[src/rtl/queen_move_executor_if.sv]
// Request / board-port bundle between the move source, the queen executor
// and the board register file.
interface queen_move_executor_if;
  logic       req_valid;
  logic       req_ready;
  logic [2:0] src_row, src_col;
  logic [2:0] dst_row, dst_col;
  logic [2:0] rd_row, rd_col;
  logic [4:0] rd_data;
  logic       wr_en;
  logic [2:0] wr_row, wr_col;
  logic [4:0] wr_data;
  logic       done;
  logic       legal;
  logic       capture;
  logic [2:0] captured_type;

  modport slave (
    input  req_valid, src_row, src_col, dst_row, dst_col, rd_data,
    output req_ready, rd_row, rd_col, wr_en, wr_row, wr_col, wr_data,
           done, legal, capture, captured_type
  );

  modport master (
    output req_valid, src_row, src_col, dst_row, dst_col, rd_data,
    input  req_ready, rd_row, rd_col, wr_en, wr_row, wr_col, wr_data,
           done, legal, capture, captured_type
  );
endinterface

[src/rtl/queen_move_executor.sv]
// Queen move executor: checks source piece and geometry, walks the path one
// square per cycle, then writes destination and clears source on a legal move.
module queen_move_executor #(
  parameter logic [2:0] QUEEN_TYPE = 3'b101
) (
  input logic                  clk,
  input logic                  rst_n,
  queen_move_executor_if.slave bus
);

  typedef enum logic [2:0] {IDLE, SRC, WALK, W_DST, W_SRC, DONE} state_t;

  state_t            state_q, state_d;
  logic [2:0]        src_row_q, src_row_d, src_col_q, src_col_d;
  logic [2:0]        dst_row_q, dst_row_d, dst_col_q, dst_col_d;
  logic signed [3:0] dr_q, dr_d, dc_q, dc_d;
  logic              color_q, color_d;
  logic              cap_q, cap_d;
  logic [2:0]        cap_type_q, cap_type_d;
  logic              req_ready_q, req_ready_d;
  logic [2:0]        rd_row_q, rd_row_d, rd_col_q, rd_col_d;
  logic              wr_en_q, wr_en_d;
  logic [2:0]        wr_row_q, wr_row_d, wr_col_q, wr_col_d;
  logic [4:0]        wr_data_q, wr_data_d;
  logic              done_q, done_d;
  logic              legal_q, legal_d;
  logic              capture_q, capture_d;
  logic [2:0]        captured_type_q, captured_type_d;

  logic signed [3:0] step_r, step_c, nxt_r, nxt_c;
  logic [3:0]        abs_r, abs_c;
  logic              bad_geom, at_dst, occ, reject;

  always_comb begin
    step_r   = (dr_q > 4'sd0) ? 4'sd1 : (dr_q < 4'sd0) ? -4'sd1 : 4'sd0;
    step_c   = (dc_q > 4'sd0) ? 4'sd1 : (dc_q < 4'sd0) ? -4'sd1 : 4'sd0;
    abs_r    = dr_q[3] ? 4'(-dr_q) : 4'(dr_q);
    abs_c    = dc_q[3] ? 4'(-dc_q) : 4'(dc_q);
    // Straight lines have exactly one zero delta; anything else must be diagonal.
    bad_geom = ((dr_q == 4'sd0) && (dc_q == 4'sd0)) ||
               (!((dr_q == 4'sd0) ^ (dc_q == 4'sd0)) && (abs_r != abs_c));
    // The read address doubles as the walk cursor.
    nxt_r    = $signed({1'b0, rd_row_q}) + step_r;
    nxt_c    = $signed({1'b0, rd_col_q}) + step_c;
    at_dst   = (rd_row_q == dst_row_q) && (rd_col_q == dst_col_q);
    occ      = bus.rd_data[0];
  end

  always_comb begin
    state_d         = state_q;
    src_row_d       = src_row_q;
    src_col_d       = src_col_q;
    dst_row_d       = dst_row_q;
    dst_col_d       = dst_col_q;
    dr_d            = dr_q;
    dc_d            = dc_q;
    color_d         = color_q;
    cap_d           = cap_q;
    cap_type_d      = cap_type_q;
    legal_d         = legal_q;
    capture_d       = capture_q;
    captured_type_d = captured_type_q;
    req_ready_d     = 1'b0;
    rd_row_d        = 3'd0;
    rd_col_d        = 3'd0;
    wr_en_d         = 1'b0;
    wr_row_d        = 3'd0;
    wr_col_d        = 3'd0;
    wr_data_d       = 5'd0;
    done_d          = 1'b0;
    reject          = 1'b0;

    case (state_q)
      IDLE: begin
        req_ready_d = 1'b1;
        if (bus.req_valid) begin
          src_row_d   = bus.src_row;
          src_col_d   = bus.src_col;
          dst_row_d   = bus.dst_row;
          dst_col_d   = bus.dst_col;
          dr_d        = $signed({1'b0, bus.dst_row}) - $signed({1'b0, bus.src_row});
          dc_d        = $signed({1'b0, bus.dst_col}) - $signed({1'b0, bus.src_col});
          rd_row_d    = bus.src_row;
          rd_col_d    = bus.src_col;
          req_ready_d = 1'b0;
          state_d     = SRC;
        end
      end
      SRC: begin
        if (!occ || bus.rd_data[4:2] != QUEEN_TYPE || bad_geom) begin
          reject = 1'b1;
        end else begin
          color_d  = bus.rd_data[1];
          rd_row_d = nxt_r[2:0];
          rd_col_d = nxt_c[2:0];
          state_d  = WALK;
        end
      end
      WALK: begin
        if (!at_dst) begin
          if (occ) begin
            reject = 1'b1;
          end else begin
            rd_row_d = nxt_r[2:0];
            rd_col_d = nxt_c[2:0];
          end
        end else if (occ && bus.rd_data[1] == color_q) begin
          reject = 1'b1;
        end else begin
          cap_d      = occ;
          cap_type_d = occ ? bus.rd_data[4:2] : 3'd0;
          wr_en_d    = 1'b1;
          wr_row_d   = dst_row_q;
          wr_col_d   = dst_col_q;
          wr_data_d  = {QUEEN_TYPE, color_q, 1'b1};
          state_d    = W_DST;
        end
      end
      W_DST: begin
        wr_en_d  = 1'b1;
        wr_row_d = src_row_q;
        wr_col_d = src_col_q;
        state_d  = W_SRC;
      end
      W_SRC: begin
        done_d          = 1'b1;
        legal_d         = 1'b1;
        capture_d       = cap_q;
        captured_type_d = cap_type_q;
        state_d         = DONE;
      end
      DONE: begin
        req_ready_d = 1'b1;
        state_d     = IDLE;
      end
      default: state_d = IDLE;
    endcase

    if (reject) begin
      done_d          = 1'b1;
      legal_d         = 1'b0;
      capture_d       = 1'b0;
      captured_type_d = 3'd0;
      rd_row_d        = 3'd0;
      rd_col_d        = 3'd0;
      state_d         = DONE;
    end
  end

  always_ff @(posedge clk or negedge rst_n) begin
    if (!rst_n) begin
      state_q         <= IDLE;
      src_row_q       <= 3'd0;
      src_col_q       <= 3'd0;
      dst_row_q       <= 3'd0;
      dst_col_q       <= 3'd0;
      dr_q            <= 4'sd0;
      dc_q            <= 4'sd0;
      color_q         <= 1'b0;
      cap_q           <= 1'b0;
      cap_type_q      <= 3'd0;
      req_ready_q     <= 1'b1;
      rd_row_q        <= 3'd0;
      rd_col_q        <= 3'd0;
      wr_en_q         <= 1'b0;
      wr_row_q        <= 3'd0;
      wr_col_q        <= 3'd0;
      wr_data_q       <= 5'd0;
      done_q          <= 1'b0;
      legal_q         <= 1'b0;
      capture_q       <= 1'b0;
      captured_type_q <= 3'd0;
    end else begin
      state_q         <= state_d;
      src_row_q       <= src_row_d;
      src_col_q       <= src_col_d;
      dst_row_q       <= dst_row_d;
      dst_col_q       <= dst_col_d;
      dr_q            <= dr_d;
      dc_q            <= dc_d;
      color_q         <= color_d;
      cap_q           <= cap_d;
      cap_type_q      <= cap_type_d;
      req_ready_q     <= req_ready_d;
      rd_row_q        <= rd_row_d;
      rd_col_q        <= rd_col_d;
      wr_en_q         <= wr_en_d;
      wr_row_q        <= wr_row_d;
      wr_col_q        <= wr_col_d;
      wr_data_q       <= wr_data_d;
      done_q          <= done_d;
      legal_q         <= legal_d;
      capture_q       <= capture_d;
      captured_type_q <= captured_type_d;
    end
  end

  assign bus.req_ready     = req_ready_q;
  assign bus.rd_row        = rd_row_q;
  assign bus.rd_col        = rd_col_q;
  assign bus.wr_en         = wr_en_q;
  assign bus.wr_row        = wr_row_q;
  assign bus.wr_col        = wr_col_q;
  assign bus.wr_data       = wr_data_q;
  assign bus.done          = done_q;
  assign bus.legal         = legal_q;
  assign bus.capture       = capture_q;
  assign bus.captured_type = captured_type_q;

endmodule
[src/flat_wrapper.sv]
// flat-port wrapper written by rule: the top's interface ports become plain ports
module queen_move_executor_flat 
#(
  parameter logic [2:0] QUEEN_TYPE = 3'b101
)
  (clk, rst_n, bus_req_valid, bus_src_row, bus_src_col, bus_dst_row, bus_dst_col, bus_rd_data, bus_req_ready, bus_rd_row, bus_rd_col, bus_wr_en, bus_wr_row, bus_wr_col, bus_wr_data, bus_done, bus_legal, bus_capture, bus_captured_type);
  queen_move_executor_if bus_i ();
  input logic clk;
  input logic rst_n;
  input wire logic [$bits(bus_i.req_valid)-1:0] bus_req_valid;
  input wire logic [$bits(bus_i.src_row)-1:0] bus_src_row;
  input wire logic [$bits(bus_i.src_col)-1:0] bus_src_col;
  input wire logic [$bits(bus_i.dst_row)-1:0] bus_dst_row;
  input wire logic [$bits(bus_i.dst_col)-1:0] bus_dst_col;
  input wire logic [$bits(bus_i.rd_data)-1:0] bus_rd_data;
  output wire logic [$bits(bus_i.req_ready)-1:0] bus_req_ready;
  output wire logic [$bits(bus_i.rd_row)-1:0] bus_rd_row;
  output wire logic [$bits(bus_i.rd_col)-1:0] bus_rd_col;
  output wire logic [$bits(bus_i.wr_en)-1:0] bus_wr_en;
  output wire logic [$bits(bus_i.wr_row)-1:0] bus_wr_row;
  output wire logic [$bits(bus_i.wr_col)-1:0] bus_wr_col;
  output wire logic [$bits(bus_i.wr_data)-1:0] bus_wr_data;
  output wire logic [$bits(bus_i.done)-1:0] bus_done;
  output wire logic [$bits(bus_i.legal)-1:0] bus_legal;
  output wire logic [$bits(bus_i.capture)-1:0] bus_capture;
  output wire logic [$bits(bus_i.captured_type)-1:0] bus_captured_type;
  assign bus_i.req_valid = bus_req_valid;
  assign bus_i.src_row = bus_src_row;
  assign bus_i.src_col = bus_src_col;
  assign bus_i.dst_row = bus_dst_row;
  assign bus_i.dst_col = bus_dst_col;
  assign bus_i.rd_data = bus_rd_data;
  assign bus_req_ready = bus_i.req_ready;
  assign bus_rd_row = bus_i.rd_row;
  assign bus_rd_col = bus_i.rd_col;
  assign bus_wr_en = bus_i.wr_en;
  assign bus_wr_row = bus_i.wr_row;
  assign bus_wr_col = bus_i.wr_col;
  assign bus_wr_data = bus_i.wr_data;
  assign bus_done = bus_i.done;
  assign bus_legal = bus_i.legal;
  assign bus_capture = bus_i.capture;
  assign bus_captured_type = bus_i.captured_type;
  queen_move_executor #(.QUEEN_TYPE(QUEEN_TYPE)) u_core (.clk(clk), .rst_n(rst_n), .bus(bus_i));
endmodule
[config.mk]
export PLATFORM = asap7
export DESIGN_NAME = queen_move_executor_flat
export DESIGN_NICKNAME = d
export VERILOG_FILES = /design/src/rtl/queen_move_executor_if.sv /design/src/rtl/queen_move_executor.sv /design/src/flat_wrapper.sv
export SDC_FILE = /design/constraint.sdc
export NUM_CORES = 1
export LEC_CHECK = 0
export CORE_MARGIN = 1.5
export CORE_UTILIZATION = 50
export CORNER = TC
export DETAILED_ROUTE_END_ITERATION = 8
export DONT_BUFFER_PORTS = 1
export HOLD_SLACK_MARGIN = 15.0
export PLACE_DENSITY = 0.79
export SYNTH_ARGS = -nofsm -noshare
export SYNTH_HDL_FRONTEND = slang
export SYNTH_SLANG_ARGS = --single-unit
[constraint.sdc]
# times in ps, capacitances in fF
create_clock -name clk -period 641 [get_ports clk]
set_input_delay 128.2 -clock clk [delete_from_list [all_inputs] [get_ports clk]]
set_output_delay 128.2 -clock clk [all_outputs]
set_load 1 [all_outputs]
[asap7_excerpts/config.mk]
# Excerpt of asap7/config.mk
# A value set with ?= is a default, which the design's own settings replace.
export DONT_USE_CELLS          = *x1p*_ASAP7* *xp*_ASAP7*
export DONT_USE_CELLS          += SDF* ICG*
export IO_PLACER_H             ?= M4
export IO_PLACER_V             ?= M5
export MIN_ROUTING_LAYER       ?= M2
export MIN_CLK_ROUTING_LAYER   ?= M4
export MAX_ROUTING_LAYER       ?= M7
[asap7_excerpts/tech.lef]
# Excerpt of asap7/lef/asap7_tech_1x_201209.lef
LAYER M2
  TYPE ROUTING ;
  DIRECTION HORIZONTAL ;
  WIDTH 0.018 ;
  PITCH 0.045 0.036 ;
END M2
LAYER M3
  TYPE ROUTING ;
  DIRECTION VERTICAL ;
  PITCH 0.036 ;
  WIDTH 0.018 ;
END M3
LAYER M4
  TYPE ROUTING ;
  DIRECTION HORIZONTAL ;
  PITCH 0.048 ;
  WIDTH 0.024 ;
END M4
LAYER M5
  TYPE ROUTING ;
  DIRECTION VERTICAL ;
  PITCH 0.048 ;
  WIDTH 0.024 ;
END M5
LAYER M6
  TYPE ROUTING ;
  DIRECTION HORIZONTAL ;
  PITCH 0.064 ;
  WIDTH 0.032 ;
END M6
LAYER M7
  TYPE ROUTING ;
  DIRECTION VERTICAL ;
  PITCH 0.064 ;
  WIDTH 0.032 ;
  TYPE ROUTING ;
  DIRECTION VERTICAL ;
END M7
# Excerpt of asap7/lef/asap7sc7p5t_28_R_1x_220121a.lef
SITE asap7sc7p5t
  CLASS CORE ;
  SIZE 0.054 BY 0.270 ;
END asap7sc7p5t
[asap7_excerpts/setRC.tcl]
# Excerpt of asap7/setRC.tcl
# Resistance in kohm and capacitance in fF, per um of wire. Final timing uses extracted values instead.
set_layer_rc -layer M2 -resistance 4.62311E-02 -capacitance 1.84542E-01
set_layer_rc -layer M3 -resistance 3.63251E-02 -capacitance 1.53955E-01
set_layer_rc -layer M4 -resistance 2.03083E-02 -capacitance 1.89434E-01
set_layer_rc -layer M5 -resistance 1.93005E-02 -capacitance 1.71593E-01
set_layer_rc -layer M6 -resistance 1.18619E-02 -capacitance 1.76146E-01
set_layer_rc -layer M7 -resistance 1.25311E-02 -capacitance 1.47030E-01
set_wire_rc -signal -resistance 3.23151E-02 -capacitance 1.73323E-01
set_wire_rc -clock -resistance 5.13971E-02 -capacitance 1.44549E-01
[asap7_excerpts/cells.lib]
/* Excerpt of the cell library that the flow read, with its values unchanged. Cells: for some kinds
   of gate, the type with the most instances after synthesis of the first run. It also covers part
   of the worst setup path after layout of the first run. Some of that path's arcs have their delay
   table, with only the index points near the path's slews and loads. Where several tables fit an
   arc's edges, the slowest sets its delay; tables that set no delay on this path are left out. The
   other tables are samples, cut to their first index points. Units and nominal conditions, the same
   in each file, are given once. Everything else is left out. */
/* asap7/lib/NLDM/asap7sc7p5t_AO_RVT_TT_nldm_211120.lib.gz */
library (asap7sc7p5t_AO_RVT_TT_nldm_211120) {
  delay_model : table_lookup;
  capacitive_load_unit (1,ff);
  leakage_power_unit : "1pW";
  time_unit : "1ps";
  voltage_unit : "1V";
  input_threshold_pct_fall : 50;
  input_threshold_pct_rise : 50;
  nom_temperature : 25;
  nom_voltage : 0.7;
  output_threshold_pct_fall : 50;
  output_threshold_pct_rise : 50;
  slew_lower_threshold_pct_fall : 10;
  slew_lower_threshold_pct_rise : 10;
  slew_upper_threshold_pct_fall : 90;
  slew_upper_threshold_pct_rise : 90;
  operating_conditions (PVT_0P7V_25C) {
    process : 1;
    temperature : 25;
    voltage : 0.7;
  }
  lu_table_template (delay_template_7x7_x1) {
    variable_1 : input_net_transition;
    variable_2 : total_output_net_capacitance;
  }
  cell (AO21x1_ASAP7_75t_R) {
    area : 0.08748;
    leakage_power () {
      value : 121.333;
    }
    pin (Y) {
      direction : output;
      function : "(A1 * A2) + (B)";
    }
    pin (A1) {
      direction : input;
      capacitance : 0.556025;
      rise_capacitance : 0.556025;
      fall_capacitance : 0.547479;
    }
    pin (A2) {
      direction : input;
      capacitance : 0.57002;
      rise_capacitance : 0.57002;
      fall_capacitance : 0.56961;
    }
    pin (B) {
      direction : input;
      capacitance : 0.570737;
      rise_capacitance : 0.56451;
      fall_capacitance : 0.570737;
    }
  }
  cell (AO21x2_ASAP7_75t_R) {
    area : 0.10206;
    pin (Y) {
      direction : output;
      function : "(A1 * A2) + (B)";
      timing () {
        related_pin : "B";
        timing_sense : positive_unate;
        timing_type : combinational;
        when : "(!A1 * A2)";
        cell_fall (delay_template_7x7_x1) {
          index_1 ("20, 40");
          index_2 ("11.52, 23.04");
          values ( \
            "48.5355, 67.5817", \
            "53.4148, 72.4574" \
          );
        }
      }
    }
    pin (A1) {
      direction : input;
      capacitance : 0.556339;
      rise_capacitance : 0.556339;
      fall_capacitance : 0.548766;
    }
    pin (A2) {
      direction : input;
      capacitance : 0.5718;
      rise_capacitance : 0.5718;
      fall_capacitance : 0.571398;
    }
    pin (B) {
      direction : input;
      capacitance : 0.572446;
      rise_capacitance : 0.565206;
      fall_capacitance : 0.572446;
    }
  }
}
/* asap7/lib/NLDM/asap7sc7p5t_INVBUF_RVT_TT_nldm_220122.lib.gz */
library (asap7sc7p5t_INVBUF_RVT_TT_nldm_211120) {
  cell (INVx1_ASAP7_75t_R) {
    area : 0.04374;
    leakage_power () {
      value : 51.1588;
    }
    pin (Y) {
      direction : output;
      function : "!A";
    }
    pin (A) {
      direction : input;
      capacitance : 0.619928;
      rise_capacitance : 0.619928;
      fall_capacitance : 0.619647;
    }
  }
}
/* asap7/lib/NLDM/asap7sc7p5t_SEQ_RVT_TT_nldm_220123.lib */
library (asap7sc7p5t_SEQ_RVT_TT_nldm_220123) {
  lu_table_template (delay_template_7x7) {
    variable_1 : input_net_transition;
    variable_2 : total_output_net_capacitance;
  }
  power_lut_template (passive_power_template_7x1) {
    variable_1 : input_transition_time;
  }
  cell (DFFASRHQNx1_ASAP7_75t_R) {
    area : 0.37908;
    leakage_power () {
      value : 288.555;
    }
    pin (QN) {
      direction : output;
      function : "IQN";
      timing () {
        related_pin : "CLK";
        timing_sense : non_unate;
        timing_type : rising_edge;
        cell_fall (delay_template_7x7) {
          index_1 ("40, 80, 160");
          index_2 ("2.88, 5.76");
          values ( \
            "77.9739, 91.4094", \
            "86.1947, 99.6339", \
            "97.4044, 110.844" \
          );
        }
      }
    }
    pin (CLK) {
      direction : input;
      capacitance : 0.462899;
      rise_capacitance : 0.462899;
      fall_capacitance : 0.461096;
      internal_power () {
        when : "(!D * !RESETN * !SETN * !QN)";
        rise_power (passive_power_template_7x1) {
          index_1 ("5, 10");
          values ( \
            "0.267014, 0.264108" \
          );
        }
      }
    }
    pin (D) {
      direction : input;
      capacitance : 0.561679;
      rise_capacitance : 0.561679;
      fall_capacitance : 0.558755;
    }
    pin (RESETN) {
      direction : input;
      capacitance : 0.73979;
      rise_capacitance : 0.73979;
      fall_capacitance : 0.737324;
    }
    pin (SETN) {
      direction : input;
      capacitance : 1.07945;
      rise_capacitance : 1.07724;
      fall_capacitance : 1.07945;
    }
    ff (IQN,IQNN) {
      clear : "!SETN";
      clocked_on : "CLK";
      next_state : "!D";
      preset : "!RESETN";
    }
  }
}
/* asap7/lib/NLDM/asap7sc7p5t_SIMPLE_RVT_TT_nldm_211120.lib.gz */
library (asap7sc7p5t_SIMPLE_RVT_TT_nldm_211120) {
  lu_table_template (delay_template_7x7_x1) {
    variable_1 : input_net_transition;
    variable_2 : total_output_net_capacitance;
  }
  power_lut_template (power_template_7x7_x1) {
    variable_1 : input_transition_time;
    variable_2 : total_output_net_capacitance;
  }
  cell (NAND2x1_ASAP7_75t_R) {
    area : 0.08748;
    pin (Y) {
      direction : output;
      function : "(!A) + (!B)";
      timing () {
        related_pin : "A";
        timing_sense : negative_unate;
        timing_type : combinational;
        cell_rise (delay_template_7x7_x1) {
          index_1 ("40, 80");
          index_2 ("0.72, 1.44");
          values ( \
            "21.3315, 25.3203", \
            "29.1912, 34.8475" \
          );
        }
      }
    }
    pin (A) {
      direction : input;
      capacitance : 0.990183;
      rise_capacitance : 0.990183;
      fall_capacitance : 0.953971;
    }
    pin (B) {
      direction : input;
      capacitance : 0.990331;
      rise_capacitance : 0.988843;
      fall_capacitance : 0.990331;
    }
  }
  cell (NOR2x1_ASAP7_75t_R) {
    area : 0.08748;
    leakage_power () {
      value : 82.0628;
    }
    pin (Y) {
      direction : output;
      function : "(!A * !B)";
    }
    pin (A) {
      direction : input;
      capacitance : 1.00136;
      rise_capacitance : 0.963743;
      fall_capacitance : 1.00136;
    }
    pin (B) {
      direction : input;
      capacitance : 1.01718;
      rise_capacitance : 1.01718;
      fall_capacitance : 1.01471;
    }
  }
  cell (OR3x1_ASAP7_75t_R) {
    area : 0.08748;
    pin (Y) {
      direction : output;
      function : "(A) + (B) + (C)";
      timing () {
        related_pin : "C";
        timing_sense : positive_unate;
        timing_type : combinational;
        cell_fall (delay_template_7x7_x1) {
          index_1 ("10, 20");
          index_2 ("1.44, 2.88, 5.76, 11.52");
          values ( \
            "32.6708, 38.621, 48.8835, 68.0187", \
            "34.7543, 40.6799, 50.9759, 70.111" \
          );
        }
      }
    }
    pin (A) {
      direction : input;
      capacitance : 0.591509;
      rise_capacitance : 0.591509;
      fall_capacitance : 0.589412;
    }
    pin (B) {
      direction : input;
      capacitance : 0.553062;
      rise_capacitance : 0.541743;
      fall_capacitance : 0.553062;
    }
    pin (C) {
      direction : input;
      capacitance : 0.553348;
      rise_capacitance : 0.540973;
      fall_capacitance : 0.553348;
    }
  }
  cell (XNOR2x2_ASAP7_75t_R) {
    area : 0.16038;
    leakage_power () {
      value : 236.537;
    }
    pin (Y) {
      direction : output;
      function : "(A * B) + (!A * !B)";
      internal_power () {
        related_pin : "B";
        when : "!A";
        rise_power (power_template_7x7_x1) {
          index_1 ("5, 10");
          index_2 ("1.44, 2.88");
          values ( \
            "0.489691, 0.497529", \
            "0.485732, 0.493245" \
          );
        }
      }
    }
    pin (A) {
      direction : input;
      capacitance : 0.972655;
      rise_capacitance : 0.968393;
      fall_capacitance : 0.972655;
    }
    pin (B) {
      direction : input;
      capacitance : 0.940348;
      rise_capacitance : 0.940348;
      fall_capacitance : 0.83577;
    }
  }
}
=== Word level (Yosys, flattened, before mapping) ===
Index checks and enable logic that the tools add are counted.
W data, S select, Z words.

* Output and inout port bits: 25
* Word-level logic and storage cells: 117
* Register bits after elaboration: 53
* Input port bits: 20

* Reduce and logical (&&, ||, !) cells: 17
* Add/subtract/negate cells: 6
* Muxes and demuxes: 52
* Order comparisons: 4
* Bitwise gates (word level): 3
* Equality and inequality tests: 14

{| class="wikitable"
|+ Operators by type and width
! operator !! count
|-
| $mux W3 || 26
|-
| $pmux W3 S3 || 2
|-
| $mux W5 || 3
|-
| $pmux W3 S5 || 1
|-
| $mux W1 || 13
|-
| $pmux W3 S2 || 2
|-
| $ne A3 B2 Y1 const B || 3
|-
| $gt A4 B1 Y1 const B || 2
|-
| $logic_not A4 Y1 || 2
|-
| $lt A4 B1 Y1 const B || 2
|-
| $mux W4 || 2
|-
| $neg A4 Y4 || 2
|-
| $sub A3 B3 Y4 || 2
|-
| $add A3 B3 Y3 || 2
|-
| $eq A3 B2 Y1 const B || 2
|-
| $eq A3 B3 Y1 || 2
|-
| $eq A3 B3 Y1 const B || 2
|-
| $pmux W1 S2 || 3
|-
| $logic_and A1 B1 Y1 || 4
|-
| $ne A4 B4 Y1 || 1
|-
| $reduce_and A2 Y1 || 2
|-
| $reduce_and A4 Y1 || 1
|-
| $eq A3 B1 Y1 const B || 1
|-
| $logic_not A3 Y1 || 1
|-
| 9 further kinds || 13
|}

=== Longest topological paths before layout ===
Gate-level depths: netlist of the first run.

* Depth after elaboration: 10
* Mapped depth: 7
* Gate-level depth less buffers: 6

=== Least setup slack after synthesis of the first run ===
Ideal clock, no wire load.

* Path kind: input to register
* Start point: in bus_rd_data[0]
* End point: reg u_core.capture_q, in the netlist u_core.bus.capture
* Cell stages on the path: 6
* Buffers on the path: 0
* Arrival time: 326.1 ps
* Library setup time: 22.1 ps
* Required time: 618.9 ps
* Slack: 292.8 ps
* Path through: INVx1 -> OR4x1 -> OR4x1 -> OA31x2 -> NAND2x1 -> AO32x1

* Longest elaborated chain between the ends: 6
* Elaborated cells on any way between the ends: 11
* Classes of those cells: mux (6); reduce/logical (5)

{| class="wikitable"
|+ RTL lines
! element !! RTL line !! RTL
|-
| start: declaration || flat_wrapper.sv:15 || <nowiki>input wire logic [$bits(bus_i.rd_data)-1:0] bus_rd_data;</nowiki>
|-
| $logic_not A1 Y1 || queen_move_executor.sv:90 || <nowiki>if (!occ || bus.rd_data[4:2] != QUEEN_TYPE || bad_geom) begin</nowiki>
|-
| $logic_or A1 B1 Y1 (2 in series) || queen_move_executor.sv:90 ||
|-
| $mux W1 || queen_move_executor.sv:90 ||
|-
| $pmux W1 S2 (*) || queen_move_executor.sv:73 || <nowiki>case (state_q)</nowiki>
|-
| $mux W1 / $reduce_bool A2 Y1 (equally long branches) || - ||
|-
| end signal: assignment || queen_move_executor.sv:193 || <nowiki>capture_q <= capture_d;</nowiki>
|-
| end: declaration || queen_move_executor.sv:27 || <nowiki>logic capture_q, capture_d;</nowiki>
|}

Mark *: on every way between the ends. The rest lies on a longest branch, timed or not.
A chain may end at the register's enable or synchronous reset.

=== Worst setup path after layout of the first run ===
* Start point: reg u_core.rd_col_q[0], in the netlist u_core.bus.rd_col[0]
* End point: reg u_core.wr_en_q, in the netlist u_core.bus.wr_en

* Longest elaborated chain between the ends: 4

{| class="wikitable"
|+ RTL lines
! element !! RTL line !! RTL
|-
| start: declaration || queen_move_executor.sv:21 || <nowiki>logic [2:0] rd_row_q, rd_row_d, rd_col_q, rd_col_d;</nowiki>
|-
| start signal: assignment || queen_move_executor.sv:186 || <nowiki>rd_col_q <= rd_col_d;</nowiki>
|-
| $eq A3 B3 Y1 || queen_move_executor.sv:45 || <nowiki>at_dst = (rd_row_q == dst_row_q) && (rd_col_q == dst_col_q);</nowiki>
|-
| $logic_and A1 B1 Y1 || queen_move_executor.sv:45 ||
|-
| $mux W1 || queen_move_executor.sv:100 || <nowiki>if (!at_dst) begin</nowiki>
|-
| $pmux W1 S2 || queen_move_executor.sv:73 ||
|-
| via u_core.wr_en_d || queen_move_executor.sv:22 || <nowiki>logic wr_en_q, wr_en_d;</nowiki>
|-
| end signal: assignment || queen_move_executor.sv:187 || <nowiki>wr_en_q <= wr_en_d;</nowiki>
|-
| end: declaration || queen_move_executor.sv:22 ||
|}

The timed path passes the listed nets, and every way through them passes these cells.

=== The excerpt's cells in the synthesized netlist of the first run ===
{| class="wikitable"
|+ Instances and area
! cell type !! count !! total area (um^2)
|-
| DFFASRHQNx1 || 50 || 18.954
|-
| INVx1 || 43 || 1.881
|-
| NOR2x1 || 22 || 1.925
|-
| AO21x1 || 19 || 1.662
|-
| XNOR2x2 || 13 || 2.085
|-
| NAND2x1 || 10 || 0.875
|-
| OR3x1 || 5 || 0.437
|-
| AO21x2 || 1 || 0.102
|-
| types not in the excerpt (22) || 98 || 11.343
|-
| all cells || 261 || 39.264
|}

=== Worst setup path after layout of the first run, arc by arc ===
With extracted wires. A load is pins plus wire; the timer also models wire resistance, so a delay can differ from the table's value at that load.

* Path kind: register to register
* Clock arrival at the launching flip-flop: 58.6 ps

{| class="wikitable"
|+ Arcs
! cell type !! arc !! edges !! wire delay to the input (ps) !! input slew (ps) !! output load (fF) !! arc delay (ps) !! output arrival (ps)
|-
| DFFASRHQNx1 || CLK->QN || rise->fall || 0.0 || 46.7 || 4.12 || 84.8 || 143.4
|-
| XOR2x2 || B->Y || fall->fall || 0.4 || 48.3 || 0.94 || 35.5 || 179.3
|-
| OR4x1 || C->Y || fall->fall || 0.1 || 10.7 || 0.61 || 36.5 || 216.0
|-
| OR3x1 || C->Y || fall->fall || 0.0 || 13.0 || 4.09 || 43.2 || 259.2
|-
| OR4x1 || D->Y || fall->fall || 0.6 || 35.9 || 2.04 || 49.0 || 308.8
|-
| AO21x2 || B->Y || fall->fall || 0.1 || 24.4 || 13.84 || 51.4 || 360.3
|-
| NAND2x1 || A->Y || fall->rise || 3.9 || 57.8 || 0.65 || 24.3 || 388.6
|}

* Arrival time: 388.7 ps
* Required time: 679.9 ps
* Slack: 291.2 ps

==> summary.txt, run 1 <==
Placement
  – PortBufs: 0
  – Dpl ws: 272 ps
  – Final GP Congestion: 0.572
  – Hpwl dp: 526 um

Route
  – Post-route ant nets: 0
  – Starting DRC count in detailed routing: 83
  – Vias: 2,377
  – Post-DR wirelength/cell: 1.86 um
  – TritonRoute pass-1 iters: 4
  – Avg Vias per Cell: about 6.5
  – Drt total wl: between 600 and 700 um
  – M4 wire len: 85 um
  – DR DRC count: 0
  – M2 wire length: 238 um
  – M3 routed WL: 325 um

CTS
  – TritonCTS clock tree: built
  – Bufs on Longest Clock Path: 2
  – CTS clock-pin slew for the worst setup and hold paths: approximately 48 ps
  – Clock Latency Late Sink: 60 ps
  – Total CTS buffers: 5
  – CTS Sinks: 50
  – Root Driver: BUFx2
  – Gates resized, CTS repair: 0
  – Post-CTS setup buffer count: 0
  – H-tree levels: 2
  – Hold_buf cts: 0

Floorplan
  – Die area: around 140 um2
  – # IOs: between 40 and 50
  – Die width: 11.9 um
  – Die Height: 11.9 um
  – Site Rows: 32
  – Initial Util: 51.6%
  – CORE AREA: 76.0 um2

Global routing
  – Number of global-route vias before repair: 2,230
  – Total Routing Usage GR: 6.21%
  – Top Usage Layer GRT: M2
  – Maximum number of pins on one net before global-route repair: between 50 and 60
  – M4 usage: 2.78%
  – GR Overflow Total: 0
  – First-pass GRT wire length: approximately 1.1 mm
  – Grt M2 use: 13.6%
  – M3 Track Usage GR: 11.8%

Worst setup path
  – R2R Setup Slk: 291 ps
  – Critical Path RT: roughly 680 ps
  – Critical Path Stages: 6
  – Slowest CP cell: DFFASRHQNx1
  – Cell breakdown of the critical path: XOR2x2 > OR4x1 > OR3x1 > OR4x1 > AO21x2 > NAND2x1
  – Reg2reg path depth: 6
  – Worst path max stage delay: 85 ps
  – Most frequent CP cell: OR4x1
  – Crit path max fanout: 13
  – Worst path bufs/invs: 0
  – Worst setup SP type: register
  – CP endpoint kind: register
  – Worst EP arrival: 389 ps
  – CP top delay family: simple AND/OR/NAND/NOR gates
  – CP Class: reg -> reg

Power and ir drop
  – VDD IR-drop max: about 0.0022 V
  – PD cells: 8990 nW/um2
  – Leakage: 24.3 nW

Logic synthesis
  – Yosys reg bits: 50
  – Post-Syn Area per Cell: 0.150 um2
  – Post-Syn Instances: 261
  – Count of cell types in the netlist: 30
  – Cell area after synthesis: 39.3 um2
  – Number of synthesis warnings: 1
  – Sequential area share after synthesis: 48.3%

Outcome
  – Status: complete, no violations

STA
  – Final setup violating endpoints: 0
  – Worst-Margin Slew: between 100 and 150 ps
  – Fin crit share: 54.6%
  – Final setup margin: 291 ps
  – RSZ-0062 raised after global routing: false
  – Worst Skew: 6.91 ps
  – Post-route minimum period: between 300 and 400 ps
  – Max Slew Vio Count: 0
  – Final hold viol count: 0
  – Fmax: 2860 MHz
  – Setup TNS: 0 ps
  – Slew headroom: 62.7%

Final layout
  – Area Overhead vs Synth: 9.36%
  – Fill count: ~420
  – Commonest cells after routing, fill and taps aside: DFFASRHQNx1 (50), TIEHIx1 (50), INVx1 (43)
  – # diodes: 0
  – Share of cells above drive strength 1: 16.4%
  – Nets: 327

Job
  – MaxCap Viol Count: 0

Min path
  – Worst min-delay path category: in -> async
==> final cells by class <==
class / count / area, um2 / share of cell area, %
inverter: 43 / 1.88 / 4.38
sequential: 50 / 19.0 / 44.1
multi-input combinational: 152 / 17.2 / 40.2
tap: 64 / 1.87 / 4.35
clock inverter: 2 / 0.190 / 0.441
clock buffer: 6 / 0.569 / 1.32
tie: 51 / 2.23 / 5.20
==> per-stage QoR <==
stage,std cells,instance area (um2),power (W),hold slack (ps),utilization (%)
after floorplan,310,41.4,0.000330,57.5,-
after global placement,360,42.2,0.000339,59.4,55.5
after detailed placement,360,42.2,0.000342,60.0,55.5
after CTS,368,42.9,0.000388,33.6,56.5
after global routing,368,42.9,0.000401,28.3,56.5
final,368,42.9,0.000386,29.7,56.5
==> cells by family (layout without fill, tap and decap cells) <==
kind of cell,count (synthesis),in the layout,share of synthesized area [%]
other cells,2,51,0.223
simple gates,67,67,15.9
fa+ha+maj,4,4,2.08
flops,50,50,48.3
compound gates,58,58,16.6
buf+inv,57,51,7.58
xor+xnor,23,23,9.39
==> synthesized netlist by cell type <==
cell type | number | area [um2]
AO22x2 | 1 | 0.146
INVx1 | 43 | 1.88
OR4x1 | 4 | 0.408
AOI211x1 | 1 | 0.175
NAND3x1 | 3 | 0.481
AND2x2 | 7 | 0.612
NAND2x1 | 10 | 0.875
DFFASRHQNx1 | 50 | 19.0
BUFx2 | 13 | 0.948
AO22x1 | 2 | 0.262
BUFx6f | 1 | 0.146
AO21x2 | 1 | 0.102
OR3x1 | 5 | 0.437
TIEHIx1 | 1 | 0.0437
OAI21x1 | 3 | 0.350
XOR2x2 | 10 | 1.60
OA211x2 | 3 | 0.350
FAx1 | 4 | 0.816
TIELOx1 | 1 | 0.0437
NOR2x1 | 22 | 1.92
OA31x2 | 1 | 0.219
OA21x2 | 6 | 0.612
AND4x1 | 2 | 0.204
XNOR2x2 | 13 | 2.08
AND3x1 | 13 | 1.14
AO32x1 | 11 | 1.28
OAI22x1 | 6 | 0.875
NOR3x1 | 1 | 0.160
AO21x1 | 19 | 1.66
AOI21x1 | 4 | 0.467
==> report_power, final <==
part	switching, W	leakage [nW]	internal (W)
Sequential	0.0000399	8.13	0.000126
Combinational	0.0000760	15.3	0.0000969
Clock	0.0000312	0.878	0.0000164
Total	0.000147	24.3	0.000239
==> final timing paths <==
check	from	end
max in group asynchronous	rst_n	u_core.src_row_q[1]
max reg2reg	u_core.bus.rd_col[0]	u_core.bus.wr_en
min in group clk	u_core.src_col_q[1]	u_core.bus.wr_col[1]
min reg2reg	u_core.src_col_q[1]	u_core.bus.wr_col[1]
max	u_core.bus.rd_col[0]	u_core.bus.wr_en
min	rst_n	u_core.bus.req_ready
==> registers in the layout, indices dropped and copies added (netlist names), 2 cells and up <==
| name | cells |
|---|---|
| u_core.bus.captured_type | 3 |
| u_core.bus.rd_col | 3 |
| u_core.bus.rd_row | 3 |
| u_core.bus.wr_col | 3 |
| u_core.bus.wr_data | 2 |
| u_core.bus.wr_row | 3 |
| u_core.cap_type_q | 3 |
| u_core.dc_q | 4 |
| u_core.dr_q | 4 |
| u_core.dst_col_q | 3 |
| u_core.dst_row_q | 3 |
| u_core.src_col_q | 3 |
| u_core.src_row_q | 3 |
| u_core.state_q | 3 |
==> metal layers <==
metal / vias up / part of all wire, %
M5: 0 / 5.3
M2: 1306 / 35
M6: 0 / 0
M1: 876 / -
M3: 167 / 47
M7: - / 0
M4: 28 / 12
Note: power is estimated with default switching activity, not from simulation.
==> run 2, diff against run 1 <==
PLACE_DENSITY = 0.81   (was 0.79)
clock period = 290 ps   (was 641 ps; I/O delays follow)
==> summary.txt, run 2 (synthesized netlist as in run 1, its figures left out) <==
Outcome
  – Status: finished with violations
  – Failing checks: setup timing

Power and ir drop
  – Leakage: 33.0 nW
  – VDD IR-drop max: 0.00663 V
  – Switching share of power: 36.7%
  – Internal power: 0.000631 W
  – Part of the power in registers: around a third
  – Total power: approximately 0.001 W
  – PD cells: 20,100 nW/um2
  – Gate power share: 54.6%
  – Switch Pwr: 0.000365 W
  – Clk pwr share: a little over a tenth

Final layout
  – Nets: 403
  – Top Registers: u_core.dc_q (4), u_core.dr_q (4)
  – Commonest cells after routing, fill and taps aside: DFFASRHQNx1 (50), TIEHIx1 (50), INVx1 (43)
  – Final Cell Area: roughly 50 um2
  – Post-Layout Cell Count: between 400 and 500
  – # diodes: 0
  – Share of cells above drive strength 1: 33.9%
  – Area Overhead vs Synth: 26.1%

STA
  – Final setup violating endpoints: 25
  – Slew headroom: roughly a third
  – Worst Skew: 6.89 ps
  – Fmax: 3340 MHz
  – Final setup margin: -9.81 ps
  – Post-route minimum period: 300 ps
  – Worst hold slack: 20.3 ps
  – RSZ-0062 raised after global routing: true
  – Worst-Margin Slew: 216 ps
  – Fin crit share: 103%
  – Max Slew Vio Count: 0
  – Final hold viol count: 0

Placement
  – Placed Area: 45.7 um2
  – PortBufs: 0
  – Final GP Congestion: approximately 0.57
  – Hpwl dp: about 590 um
  – DP Cell Count: 399
  – Dpl ws: -14.7 ps

Global routing
  – Number of global-route vias before repair: 2,594
  – Total Routing Usage GR: 7.10%
  – First-pass GRT wire length: 1.26 mm
  – GR Overflow Total: 0
  – Maximum number of pins on one net before global-route repair: a little over 50

Route
  – Starting DRC count in detailed routing: 50
  – Vias: approximately 2.8k
  – M2 wire length: around 260 um
  – M4 wire len: 123 um
  – Post-route ant nets: 0
  – Top Layer Used: M5
  – TritonRoute pass-1 iters: 3
  – Avg Vias per Cell: 6.39
  – DR DRC count: 0
  – Post-DR wirelength/cell: 1.83 um
  – Drt total wl: 814 um
  – M3 routed WL: 410 um

Floorplan
  – Die Height: ~12 um
  – # IOs: 45
  – Site Rows: 32
  – Die area: 141 um2
  – CORE AREA: 76.0 um2
  – Die width: 11.9 um
  – Initial Util: 51.6%

CTS
  – Total CTS buffers: 5
  – Clock Latency Late Sink: 58 ps
  – H-tree levels: 2
  – CTS Sinks: 50
  – Root Driver: BUFx2
  – CTS clock-pin slew for the worst setup and hold paths: 46 ps
  – Bufs on Longest Clock Path: 2
  – TritonCTS clock tree: built

Worst setup path
  – Critical Path RT: between 300 and 400 ps
  – Worst setup SP type: register
  – Worst path max stage delay: 79 ps
  – CP endpoint kind: register
  – Slowest CP cell: DFFASRHQNx1
  – Cell breakdown of the critical path: BUFx3 > NAND3x1 > OA211x2 > OR4x1 > OA31x2 > OAI21x1 > AO32x1
  – CP Class: reg -> reg
  – Crit path max fanout: 6
  – Worst EP arrival: 339 ps

Min path
  – Worst min-delay path category: in -> reg

Job
  – MaxCap Viol Count: 0
==> run 2: cell count changes in the layout (fill, tap and decap cells not counted), sizes merged <==
cell	delta
INV	-1
BUF	+76
AO21	+1
==> run 2: worst paths after layout <==
kind	startpoint	to	slack, ps	cells past startpoint
min in group asynchronous	rst_n	u_core.bus.wr_col[0]	37	1
worst min register to register	u_core.src_col_q[2]	u_core.bus.wr_col[2]	55	1
worst max-delay path	u_core.dc_q[2]	u_core.bus.rd_col[0]	-10	7
worst max register to register	u_core.dc_q[2]	u_core.bus.rd_col[0]	-10	7
max in group asynchronous	rst_n	u_core.bus.req_ready	162	1
worst min-delay path	bus_req_valid	u_core.state_q[0]	20	3
==> run 2: per-stage QoR <==
| stage | setup TNS [ps] | util, % |
|---|---|---|
| floorplan | -274 | - |
| finish | -114 | 65.1 |
| global route | -316 | 65.1 |
| detailed placement | -217 | 60.0 |
| global placement | -144 | 60.0 |
| CTS | -88.7 | 63.9 |
==> run 2: layer usage <==
layer	global-route usage [%]	up-vias
M1	-	1029
M2	15.4	1553
M3	14.5	228
M4	3.15	26
M5	1.67	0
M6	0	0
M7	0	-
==> run 2: power groups by stage <==
stage          clock (W)  combinational, W  sequential (W)
2_1_floorplan          0          0.000382        0.000349
3_3_place_gp           0          0.000488        0.000348
3_5_place_dp           0          0.000494        0.000350
4_1_cts         0.000108          0.000530        0.000343
5_1_grt         0.000115          0.000567        0.000348
6_report        0.000108          0.000544        0.000344
==> run 2: repair_timing <==
action,in CTS,in global routing
cloned,1,0
endpoints found under the hold margin,76,8
endpoints found under the setup margin,29,29
gates resized for setup,1,3
pin swaps,31,1
hold buffers,25,7
setup buffers,2,2
==> run 2: area by class of cell <==
cell class                 count  area, um2
sequential                    50       19.0
clock inverter                 1      0.102
timing repair buffer          75       6.15
inverter                      43       1.88
multi-input combinational    153       17.6
tap                           64       1.87
clock buffer                   7      0.714
tie                           51       2.23
fill                         366       26.6
==> run 2: critical path, delay by kind of cell (launching register included) <==
kind,cells,cell delay [ps]
AO/OA/AOI/OAI,4,125
flip-flops,1,79
AND/OR/NAND/NOR,2,49
buffers and inverters,1,26
==> run 3, diff against run 2 <==
clock period = 260 ps   (was 290 ps; I/O delays follow)
==> summary.txt, run 3 (synthesized netlist as in run 1, its figures left out) <==
CTS
  – H-tree levels: 2
  – Total CTS buffers: 5
  – TritonCTS clock tree: built
  – CTS clock-pin slew for the worst setup and hold paths: between 50 and 60 ps
  – Bufs on Longest Clock Path: 2
  – Clock Latency Late Sink: 61 ps
  – CTS Sinks: 50
  – Root Driver: BUFx2

Final layout
  – Final Cell Area: 50.1 um2
  – Register area: 19.0 um2
  – Fill count: 363
  – # diodes: 0
  – Area occupied by multi-input gates: around 18 um2
  – Nets: 410
  – Commonest cells after routing, fill and taps aside: DFFASRHQNx1 (50), TIEHIx1 (50), BUFx2 (44)
  – Top Registers: u_core.dc_q (4), u_core.dr_q (4)
  – Post-Layout Cell Count: between 400 and 500
  – Share of cells above drive strength 1: a little over a third
  – Area Overhead vs Synth: 27.6%

Route
  – Avg Vias per Cell: 6.18
  – Post-DR wirelength/cell: 1.77 um
  – DR DRC count: 0
  – Post-route ant nets: 0
  – Vias: 2,788
  – TritonRoute pass-1 iters: 4
  – Drt total wl: about 800 um
  – Starting DRC count in detailed routing: 38

Global routing
  – Maximum number of pins on one net before global-route repair: 51
  – First-pass GRT wire length: 1.28 mm
  – Number of global-route vias before repair: 2,629
  – Total Routing Usage GR: 7.15%
  – GR Overflow Total: 0

Power and ir drop
  – PD cells: 21,800 nW/um2
  – VDD IR-drop max: around 0.0058 V
  – Total power: 0.00109 W
  – Leakage: 33.9 nW

Worst setup path
  – Crit path max fanout: 6
  – Cell breakdown of the critical path: AND3x1 > OA211x2 > OR4x1 > OA31x2 > OAI21x1 > AO32x1
  – Critical Path RT: 303 ps
  – Slowest CP cell: DFFASRHQNx1
  – CP Class: reg -> reg
  – Worst setup SP type: register
  – Worst path max stage delay: between 80 and 90 ps
  – CP endpoint kind: register
  – Worst EP arrival: approximately 350 ps

Placement
  – Placed Area: 46.0 um2
  – Final GP Congestion: 0.565
  – DP Cell Count: 401
  – Hpwl dp: 590 um
  – PortBufs: 0

Floorplan
  – CORE AREA: between 70 and 80 um2
  – Die Height: around 12 um
  – Site Rows: 32
  – # IOs: 45
  – Die area: 141 um2
  – Die width: 11.9 um
  – Initial Util: 51.6%

Outcome
  – Failing checks: setup timing
  – Status: finished with violations

STA
  – Max Slew Vio Count: 0
  – Final hold viol count: 0
  – Post-route minimum period: 304 ps
  – Final setup margin: -44.2 ps
  – Fin crit share: 117%
  – Worst hold slack: around 18 ps
  – RSZ-0062 raised after global routing: true
  – Slew headroom: 29.0%
  – Fmax: 3290 MHz
  – Worst Skew: 7.73 ps
  – Worst-Margin Slew: 227 ps
  – Final setup violating endpoints: 29

Min path
  – Worst min-delay path category: in -> reg

Job
  – MaxCap Viol Count: 0
[run 3: layout make-up]
class | instances | share of cell area (%)
inverter | 43 | 3.78
clock buffer | 5 | 0.728
tie | 51 | 4.45
sequential | 50 | 37.8
timing repair buffer | 82 | 13.4
tap | 64 | 3.73
multi-input combinational | 153 | 35.3
clock inverter | 3 | 0.699
[run 3: worst max-delay path: cells and delay by family, from the launching register on]
family           cells  cell delay [ps]
AO/OA/AOI/OAI        4              128
flip-flops           1               88
AND/OR/NAND/NOR      2               67
[run 3: routing by layer]
metal	wire, um	global-route usage, %	part of all wire [%]
M7	0	0	0
M6	0	0	0
M3	407	15.0	51
M5	31	2.03	3.9
M4	99	2.55	12
M2	259	15.3	32
[run 3: power by group]
part / switching [W] / internal (W)
sequential: 0.0000732 / 0.000310
combinational: 0.000257 / 0.000340
clock: 0.0000839 / 0.0000290
total: 0.000414 / 0.000679
[run 3: repair_timing]
action                                  in CTS  in global routing
setup buffers                                0                  3
endpoints found under the setup margin      29                 39
pin swaps                                   10                  0
endpoints found under the hold margin       90                 11
resized for setup                            1                  5
cloned                                       1                  0
hold buffers                                34                  5
[run 3: final timing paths]
path | startpoint | endpoint | slack [ps] | depth (start not counted)
max | u_core.dr_q[1] | u_core.bus.rd_col[0] | -44 | 6
min | bus_rd_data[0] | u_core.bus.wr_data[2] | 18 | 3
max reg2reg | u_core.dr_q[1] | u_core.bus.rd_col[0] | -44 | 6
min reg2reg | u_core.src_col_q[1] | u_core.bus.wr_col[1] | 50 | 1
max in group asynchronous | rst_n | u_core.bus.req_ready | 153 | 1
min in group asynchronous | rst_n | u_core.bus.captured_type[1] | 23 | 1
[run 3: stage by stage]
step / util, % / TNS [ps] / setup WS (ps)
global route: 65.9 / -1268 / -50.7
detailed placement: 60.4 / -1012 / -47.9
finish: 65.9 / -1039 / -44.2
CTS: 64.8 / -1066 / -44.8
global placement: 60.4 / -928 / -43.7
floorplan: - / -915 / -59.6
